**config.mk**
```make
export PLATFORM = ihp-sg13g2
export DESIGN_NAME = msk_sym_sched
export DESIGN_NICKNAME = d
export VERILOG_FILES = /design/src/rtl/msk_sym_sched.sv
export SDC_FILE = /design/constraint.sdc
export NUM_CORES = 1
export LEC_CHECK = 0
export CAP_MARGIN = 20
export CORE_MARGIN = 24
export CORE_UTILIZATION = 67
export CTS_CLUSTER_SIZE = 4
export DETAILED_ROUTE_END_ITERATION = 6
export DONT_BUFFER_PORTS = 1
export PLACE_DENSITY = 0.87
export SETUP_SLACK_MARGIN = 0.05
export SKIP_CTS_REPAIR_TIMING = 1
export SYNTH_ARGS = -nofsm -noshare
export SYNTH_HDL_FRONTEND = slang
export SYNTH_SLANG_ARGS = --single-unit
```
**constraint.sdc**
```tcl
create_clock -name clk -period 4.7 [get_ports clk]
set_input_delay 0.705 -clock clk [delete_from_list [all_inputs] [get_ports clk]]
set_output_delay 0.705 -clock clk [all_outputs]
set_load 0.01 [all_outputs]
```
**src/rtl/msk_sym_sched.sv**
```systemverilog
// rtl/msk_sym_sched.sv - MSK symbol-strobe scheduler with rate-limited timing nudges and lock tracking.
module msk_sym_sched #(
   parameter int SPS        = 20,
   parameter int CNT_W      = 8,
   parameter int ADJ_HOLD   = 4,
   parameter int LOCK_CNT   = 16,
   parameter int UNLOCK_ADJ = 4
) (
   input  logic             clk,
   input  logic             reset_n,
   input  logic             enable_i,
   input  logic             iq_val_i,
   input  logic [CNT_W-1:0] phase_cfg_i,
   input  logic             adj_early_i,
   input  logic             adj_late_i,
   output logic             sym_val_o,
   output logic             locked_o,
   output logic             adj_drop_o,
   output logic [15:0]      sym_cnt_o
);
   localparam int HW = $clog2(ADJ_HOLD + 1);
   localparam int LW = $clog2(LOCK_CNT + 1);
   localparam int UW = $clog2(UNLOCK_ADJ + 1);

   localparam logic [CNT_W-1:0] SPS_C  = CNT_W'(SPS);
   localparam logic [CNT_W-1:0] SPS_M1 = CNT_W'(SPS - 1);
   localparam logic [CNT_W-1:0] SPS_P1 = CNT_W'(SPS + 1);
   localparam logic [HW-1:0]    HOLD_C = HW'(ADJ_HOLD);
   localparam logic [LW-1:0]    LOCK_C = LW'(LOCK_CNT);
   localparam logic [UW-1:0]    UNLK_C = UW'(UNLOCK_ADJ);

   typedef enum logic [1:0] {IDLE, ACQ, TRACK} state_t;

   state_t           state_q, state_d;
   logic [CNT_W-1:0] cnt_q, cnt_d, target_q, target_d, len_q, len_d;
   logic             pend_q, pend_d, pend_late_q, pend_late_d;
   logic [HW-1:0]    hold_q, hold_d;
   logic [LW-1:0]    lock_q, lock_d;
   logic [UW-1:0]    unlk_q, unlk_d;
   logic             unlk_late_q, unlk_late_d;
   logic             sym_val_q, sym_val_d, locked_q, locked_d, adj_drop_q, adj_drop_d;
   logic [15:0]      sym_cnt_q, sym_cnt_d;

   logic             active, strobe, wrap, req_any, accept;
   logic [CNT_W-1:0] eff_target;

   // A shortened symbol may be too short to reach the target; strobe on its last sample instead.
   assign eff_target = (target_q >= len_q) ? len_q - 1'b1 : target_q;
   assign active     = (state_q != IDLE) && enable_i;
   assign strobe     = active && iq_val_i && (cnt_q == eff_target);
   assign wrap       = active && iq_val_i && (cnt_q == len_q - 1'b1);
   assign req_any    = active && (adj_early_i || adj_late_i);
   assign accept     = req_any && (adj_early_i ^ adj_late_i) && (hold_q == '0) && !pend_q;

   always_comb begin
      state_d     = state_q;
      cnt_d       = cnt_q;
      target_d    = target_q;
      len_d       = len_q;
      pend_d      = pend_q;
      pend_late_d = pend_late_q;
      hold_d      = hold_q;
      lock_d      = lock_q;
      unlk_d      = unlk_q;
      unlk_late_d = unlk_late_q;
      sym_cnt_d   = sym_cnt_q;
      sym_val_d   = 1'b0;
      adj_drop_d  = 1'b0;
      locked_d    = (state_q == TRACK);

      if (!enable_i) begin
         state_d = IDLE;
         cnt_d   = '0;
         pend_d  = 1'b0;
         hold_d  = '0;
         lock_d  = '0;
         unlk_d  = '0;
      end else if (state_q == IDLE) begin
         state_d  = ACQ;
         cnt_d    = '0;
         target_d = (phase_cfg_i >= SPS_C) ? SPS_M1 : phase_cfg_i;
         len_d    = SPS_C;
      end else begin
         if (iq_val_i)
            cnt_d = wrap ? '0 : cnt_q + 1'b1;
         if (wrap) begin
            len_d  = !pend_q ? SPS_C : (pend_late_q ? SPS_P1 : SPS_M1);
            pend_d = 1'b0;
         end
         if (strobe) begin
            sym_val_d = 1'b1;
            sym_cnt_d = sym_cnt_q + 16'd1;
            hold_d    = (hold_q == '0) ? '0 : hold_q - 1'b1;
            lock_d    = (lock_q == LOCK_C) ? lock_q : lock_q + 1'b1;
         end
         if (accept) begin
            pend_d      = 1'b1;
            pend_late_d = adj_late_i;
            hold_d      = HOLD_C;
            lock_d      = '0;
         end
         adj_drop_d = req_any && !accept;

         if (state_q == ACQ) begin
            unlk_d = '0;
            if (lock_d == LOCK_C)
               state_d = TRACK;
         end else if (accept) begin
            // Only a run of same-direction corrections indicates lost timing.
            unlk_d      = (unlk_q != '0 && unlk_late_q == adj_late_i) ? unlk_q + 1'b1 : UW'(1);
            unlk_late_d = adj_late_i;
            if (unlk_d == UNLK_C) begin
               state_d = ACQ;
               unlk_d  = '0;
            end
         end
      end
   end

   always_ff @(posedge clk) begin
      if (!reset_n) begin
         state_q     <= IDLE;
         cnt_q       <= '0;
         target_q    <= '0;
         len_q       <= '0;
         pend_q      <= 1'b0;
         pend_late_q <= 1'b0;
         hold_q      <= '0;
         lock_q      <= '0;
         unlk_q      <= '0;
         unlk_late_q <= 1'b0;
         sym_val_q   <= 1'b0;
         locked_q    <= 1'b0;
         adj_drop_q  <= 1'b0;
         sym_cnt_q   <= '0;
      end else begin
         state_q     <= state_d;
         cnt_q       <= cnt_d;
         target_q    <= target_d;
         len_q       <= len_d;
         pend_q      <= pend_d;
         pend_late_q <= pend_late_d;
         hold_q      <= hold_d;
         lock_q      <= lock_d;
         unlk_q      <= unlk_d;
         unlk_late_q <= unlk_late_d;
         sym_val_q   <= sym_val_d;
         locked_q    <= locked_d;
         adj_drop_q  <= adj_drop_d;
         sym_cnt_q   <= sym_cnt_d;
      end
   end

   assign sym_val_o  = sym_val_q;
   assign locked_o   = locked_q;
   assign adj_drop_o = adj_drop_q;
   assign sym_cnt_o  = sym_cnt_q;
endmodule

```
==> run_results.csv, run 1 <==
group,metric,value,unit
floorplanning,dieWidth,139,microns
detailed_routing,drtAntennaViolNets,0,
timing,clock_skew,4.99,ps
global_routing,grt_pass1_wl,14.9,mm
worst_hold_path,worstHoldPathType,"flip-flop to flip-flop",
cts,clock_latency,230,ps
setup_path,cpPeakStageDelay,280,ps
timing,worst_slew_pin_slew,363,ps
finish,fin_area,0.00594,sq mm
detailed_routing,first_pass_iters,4,
logic_synthesis,yosysWarningCount,1,
power_and_ir_drop,ir_drop,0.00118,V
cts,cts_sinks,52,
logic_synthesis,yosys-top-cells-area,"dfrbpq_1 46%, nor2_1 5.9%, o21ai_1 4.6%",
floorplanning,core,0.00789,sq mm
timing,period_share,48.9,%
logic_synthesis,synth_cells,347,
logic_synthesis,synth_cell_types,36,
logic_synthesis,synth_area_per_cell,15.9,sq um
worst_hold_path,hp-start,"unlk_q[2]",
global_routing,grt_max_degree,13,
detailed_routing,viasPerCell,6.12,
status,status,"complete, no violations",
floorplanning,rows,23,
place,dpl_cell_area,0.00579,sq mm
timing,slew_viol_final,0,
logic_synthesis,synth-compound-area-share,11.0,%
timing,setup_viol,0,
setup_path,cp_top_family,"simple AND/OR/NAND/NOR gates",
place,dp_cells,399,
finish,drive_above_1_share,5.10,%
floorplanning,die_h,139,microns
cts,cts_root_buf,"buf_4",
setup_path,path_max_fanout,8,
timing,timing.fmax,435,MHz
place,dp_hpwl,7.19,mm
finish,fin_cells,412,
setup_path,crit_chain,"buf_1 > nor2b_2 > o21ai_1 > a221oi_1 > buf_1 > or3_2 > nand3_1 > or4_1 > buf_1 > buf_1 > nor3_2 > mux2_1",
cts,tritoncts,"done",
logic_synthesis,yosysTopAreaCellShare,46.1,%
logic_synthesis,synthTopCellsByCount,"52 x dfrbpq_1, 45 x nor2_1, 28 x nand2_1, 28 x o21ai_1, 26 x a21oi_1",
setup_path,endpoint_kind,"flip-flop",
global_routing,antenna_found_initial,0,
setup_path,start_kind,"flip-flop",
setup_path,cp.required,4810,ps
setup_path,arrival,2410,ps
cts,clkSlewWorstSetupHoldPaths,50,ps
logic_synthesis,synth_flop_cell,"dfrbpq_1",
global_routing,grtUsageTotal,6.69,%
floorplanning,start_util,70.1,%
global_routing,grt_pass1_vias,2423,
logic_synthesis,synth_xor_area_share,4.99,%
logic_synthesis,yosysMostFrequentCell,"dfrbpq_1",
setup_path,reg2reg_from,"len_q[0]",
timing,rsz0062_at_grt,"no",
timing,totalNegativeSetupSlack,0,ps
place,portBuffers,0,
setup_path,cp-startpoint,"len_q[0]",
detailed_routing,drt_iter0_markers,265,
timing,setup_ws,2400,ps
power_and_ir_drop,p_leak,148,nW
setup_path,path_class,"flip-flop to flip-flop",
detailed_routing,wl_per_cell,22.2,microns
flow_run,max_cap_violations,0,
logic_synthesis,synthSimpleGateAreaFrac,29.0,%
logic_synthesis,yosysTopAreaCell,"dfrbpq_1",
finish,n_antenna_cell,0,
timing,whs,288,ps
floorplanning,tap_cells,0,
cts,numCtsBuffers,9,
logic_synthesis,ys_seq_area_share,46.1,%
logic_synthesis,synth_comb_area_leader,"simple AND/OR/NAND/NOR gates",
cts,clk_path_buf_depth,2,
finish,final_nets,424,
detailed_routing,drc,0,
timing,max_slew_margin,85.5,%
floorplanning,die_area,0.0193,sq mm
cts,htreeDepth,3,
logic_synthesis,synth_area,0.00553,sq mm
setup_path,cp_common_cell,"buf_1",
floorplanning,io_pins,33,
detailed_routing,routed_wl,9.14,mm
logic_synthesis,synthMuxAreaShare,2.62,%
setup_path,crit_buf_inv,4,
timing,drv_fanout,0,
timing,fin_crit,2300,ps
place,dp_slack,2470,ps
detailed_routing,vias,2520,
timing,finalHoldViolCount,0,
setup_path,crit_path_top_delay_cell,"or4_1",
global_routing,gr-total-overflow,0,
logic_synthesis,ys_ff_latch,52,
finish,synthToLayoutAreaGrowth,7.48,%
place,place.gp.congestion,0.483,
power_and_ir_drop,power_density,136,mW/mm^2
## worst register-to-register path, stage by stage (launching register included)
cell and delay (ps):
dfrbpq_1 210, buf_1 160, nor2b_2 140, o21ai_1 90, a221oi_1 260, buf_1 210
or3_2 140, nand3_1 130, or4_1 280, buf_1 130, buf_1 150, nor3_2 110
mux2_1 170
## power breakdown
group / switching (mW) / internal, mW / total, mW
clock: 0.0935 / 0.0732 / 0.167
sequential: 0.00369 / 0.601 / 0.605
combinational: 0.0243 / 0.0123 / 0.0366
## logic make-up (layout without fill, tap and decap cells)
kind of cell / after synthesis / count (layout)
buf+inv: 37 / 51
simple gates: 167 / 167
compound gates: 63 / 63
other cells: 1 / 52
xor+xnor: 19 / 19
flops: 52 / 52
mux: 8 / 8
## final cells by class
| type | instances | area, sq um |
|---|---|---|
| multi-input cells | 257 | 2630 |
| inverters | 23 | 125 |
| fillers | 345 | 1940 |
| clock buffers | 9 | 131 |
| tie cells | 52 | 377 |
| flip-flops and latches | 52 | 2550 |
| repair buffers | 15 | 109 |
| clock inverters | 4 | 21.8 |
## sequential cells by signal, indices dropped and copies added (netlist names)
register     count
unlk_q           3
unlk_late_q      1
len_q            4
adj_drop_o       1
sym_val_o        1
state_q          2
hold_q           3
lock_q           5
cnt_q            8
sym_cnt_o       16
target_q         5
pend_q           1
pend_late_q      1
locked_o         1
## layer usage
metal	up-vias	routed length (microns)	track usage, %
Metal3	90	3580	9.30
Metal1	1318	-	-
Metal4	0	578	0.332
Metal5	-	0	0
Metal2	1112	4990	18.2
## worst paths after layout
check                        to  slack (ps)  depth (start not counted)
setup / recovery  sym_cnt_o[11]        2400                         12
hold / removal        unlk_q[2]         290                          2
setup reg to reg  sym_cnt_o[11]        2400                         12
hold reg to reg       unlk_q[2]         290                          2
## through the flow
| stage | total power, mW | utilization [%] |
|---|---|---|
| after floorplan | 0.643 | - |
| after global placement | 0.648 | 73.4 |
| after detailed placement | 0.648 | 73.4 |
| after CTS | 0.814 | 75.4 |
| after global routing | 0.839 | 75.4 |
| final | 0.808 | 75.4 |
## placed cells by master (no fill, tap or decap), drive strengths merged
master  Yosys  layout
and3        3       3
nand3      12      12
buf        14      24
and2       11      11
nand2b      2       2
or4         8       8
or2         5       5
nand2      28      28
or3        15      15
xnor2      10      10
nor4        7       7
xor2        9       9
a21o        1       1
tiehi       1      52
inv        23      27
and4        2       2
nor3       12      12
nor2       45      45
nand4       9       9
a22oi       3       3
nor2b       7       7
dfrbpq     52      52
mux2        8       8
a221oi      5       5
nand3b      1       1
a21oi      26      26
o21ai      28      28
(Power assumes the default switching activity.)
==> run 2, diff against run 1 <==
Settings changed: CORE_UTILIZATION 67 to 56, PLACE_DENSITY 0.87 to 0.77.
Clock period 4.7 ns to 2 ns, I/O delays scaled along.
==> run 2 against run 1 <==
Global-route usage is 0.45 points lower. Non-clock buffer count is 16 higher. Register-to-register slack got worse by 2300 ps. Setup slack got worse by 2300 ps. Worst hold slack got worse by 140 ps. Via count rose by 0.44%. Sequential power is 130% higher. Wire length grew 5.0%. Cell count grew 3.9%.
==> run_results.csv, run 2 (synthesis gave the netlist of run 1 again) <==
group,metric,value,unit
status,status,"complete, no violations",
worst_hold_path,worstHoldPathType,"primary input to flip-flop",
global_routing,gr-total-overflow,0,
finish,synthToLayoutAreaGrowth,10.9,%
timing,setup_viol,0,
timing,timing.fmax,535,MHz
timing,rsz0062_at_grt,"no",
finish,final_nets,440,
floorplanning,start_util,58.9,%
setup_path,path_max_fanout,6,
detailed_routing,drtAntennaViolNets,0,
cts,clk_path_buf_depth,2,
cts,tritoncts,"done",
setup_path,endpoint_kind,"flip-flop",
finish,filler_cell_count,499,
detailed_routing,wl_per_cell,22.4,microns
timing,slew_viol_final,0,
finish,final_common_cell,"tiehi",
global_routing,antenna_found_initial,0,
setup_path,cp_top_family,"simple AND/OR/NAND/NOR gates",
place,portBuffers,0,
global_routing,grt_max_degree,13,
global_routing,grtUsageTotal,6.24,%
global_routing,grt_pass1_vias,2577,
setup_path,crit_buf_inv,3,
setup_path,cpPeakStageDelay,300,ps
global_routing,grt_pass1_wl,15.6,mm
floorplanning,die_h,147,microns
cts,numCtsBuffers,9,
flow_run,max_cap_violations,0,
power_and_ir_drop,ir_drop,0.00195,V
detailed_routing,drc,0,
cts,clkSlewWorstSetupHoldPaths,50,ps
power_and_ir_drop,power_density,311,mW/mm^2
detailed_routing,viasPerCell,5.91,
floorplanning,tap_cells,0,
setup_path,start_kind,"flip-flop",
timing,worst_slew_pin_slew,283,ps
timing,totalNegativeSetupSlack,0,ps
timing,fin_crit,1870,ps
place,dp_cells,405,
finish,fin_cells,428,
finish,largest_register_ffs,16,
floorplanning,rows,25,
timing,clock_skew,3.01,ps
power_and_ir_drop,p_leak,221,nW
setup_path,crit_path_top_delay_cell,"or4_1",
cts,cts_sinks,52,
finish,regArea,0.00255,sq mm
timing,period_share,93.5,%
detailed_routing,first_pass_iters,4,
setup_path,crit_chain,"nor2b_2 > o21ai_1 > a221oi_1 > buf_2 > buf_1 > o21ai_1 > nand2_1 > or4_1 > buf_1 > nor3_1 > mux2_1",
detailed_routing,routed_wl,9.60,mm
finish,n_antenna_cell,0,
finish,drive_above_1_share,7.71,%
setup_path,arrival,1990,ps
timing,max_slew_margin,88.7,%
finish,final_util,65.3,%
setup_path,path_class,"flip-flop to flip-flop",
floorplanning,io_pins,33,
detailed_routing,vias,2531,
timing,drv_fanout,0,
finish,multi_input_comb_area,0.00265,sq mm
detailed_routing,drt_iter0_markers,207,
cts,cts_root_buf,"buf_4",
timing,finalHoldViolCount,0,
setup_path,cp.required,2120,ps
floorplanning,core,0.00939,sq mm
finish,final_cell_mix,"52 x tiehi, 49 x dfrbpq_1, 45 x nor2_1",
floorplanning,dieWidth,147,microns
place,place.gp.congestion,0.484,
place,dp_hpwl,7.34,mm
floorplanning,die_area,0.0217,sq mm
cts,clock_latency,230,ps
cts,htreeDepth,3,
[run 2: worst register-to-register path, delay by kind of cell, from the launching register on]
family / cells / stage delay, ps
compound gates: 3 / 420
mux: 1 / 180
flops: 1 / 210
simple gates: 4 / 620
buf+inv: 3 / 330
[run 2: metal layers]
layer	part of all wire, %	up-vias	wire length, microns	track usage [%]
Metal1	-	1354	-	-
Metal2	58	1126	5520	16.9
Metal3	40	51	3810	8.96
Metal4	2.7	0	262	0
Metal5	0	-	0	0
[run 2: cell type report]
cell class | count | area share, %
Multi-Input combinational cell | 257 | 43.2
Sequential cell | 52 | 41.6
Tie cell | 52 | 6.15
Timing Repair Buffer | 31 | 4.53
Clock buffer | 9 | 2.13
Inverter | 23 | 2.04
Clock inverter | 4 | 0.355
[run 2: through the flow]
| step | power (mW) | setup WS, ps | instance area [sq um] | hold WS [ps] |
|---|---|---|---|---|
| finish | 1.91 | 130 | 6130 | 151 |
| global route | 1.97 | 27.5 | 6130 | 130 |
| CTS | 1.91 | 42.5 | 6010 | 141 |
| detailed placement | 1.52 | 67.1 | 5850 | 275 |
| global placement | 1.52 | 114 | 5850 | 274 |
| floorplan | 1.51 | 268 | 5900 | 257 |
[run 2: final timing paths]
kind	startpoint	to	slack [ps]	cells after the start
min	reset_n	locked_o	150	1
max reg2reg	len_q[1]	lock_q[4]	130	11
max	len_q[1]	lock_q[4]	130	11
min reg2reg	unlk_q[2]	unlk_q[2]	290	2
[run 2: power by group]
part | switching (mW) | internal (mW)
sequential | 0.00885 | 1.41
clock | 0.220 | 0.172
combinational | 0.0587 | 0.0333
total | 0.288 | 1.62
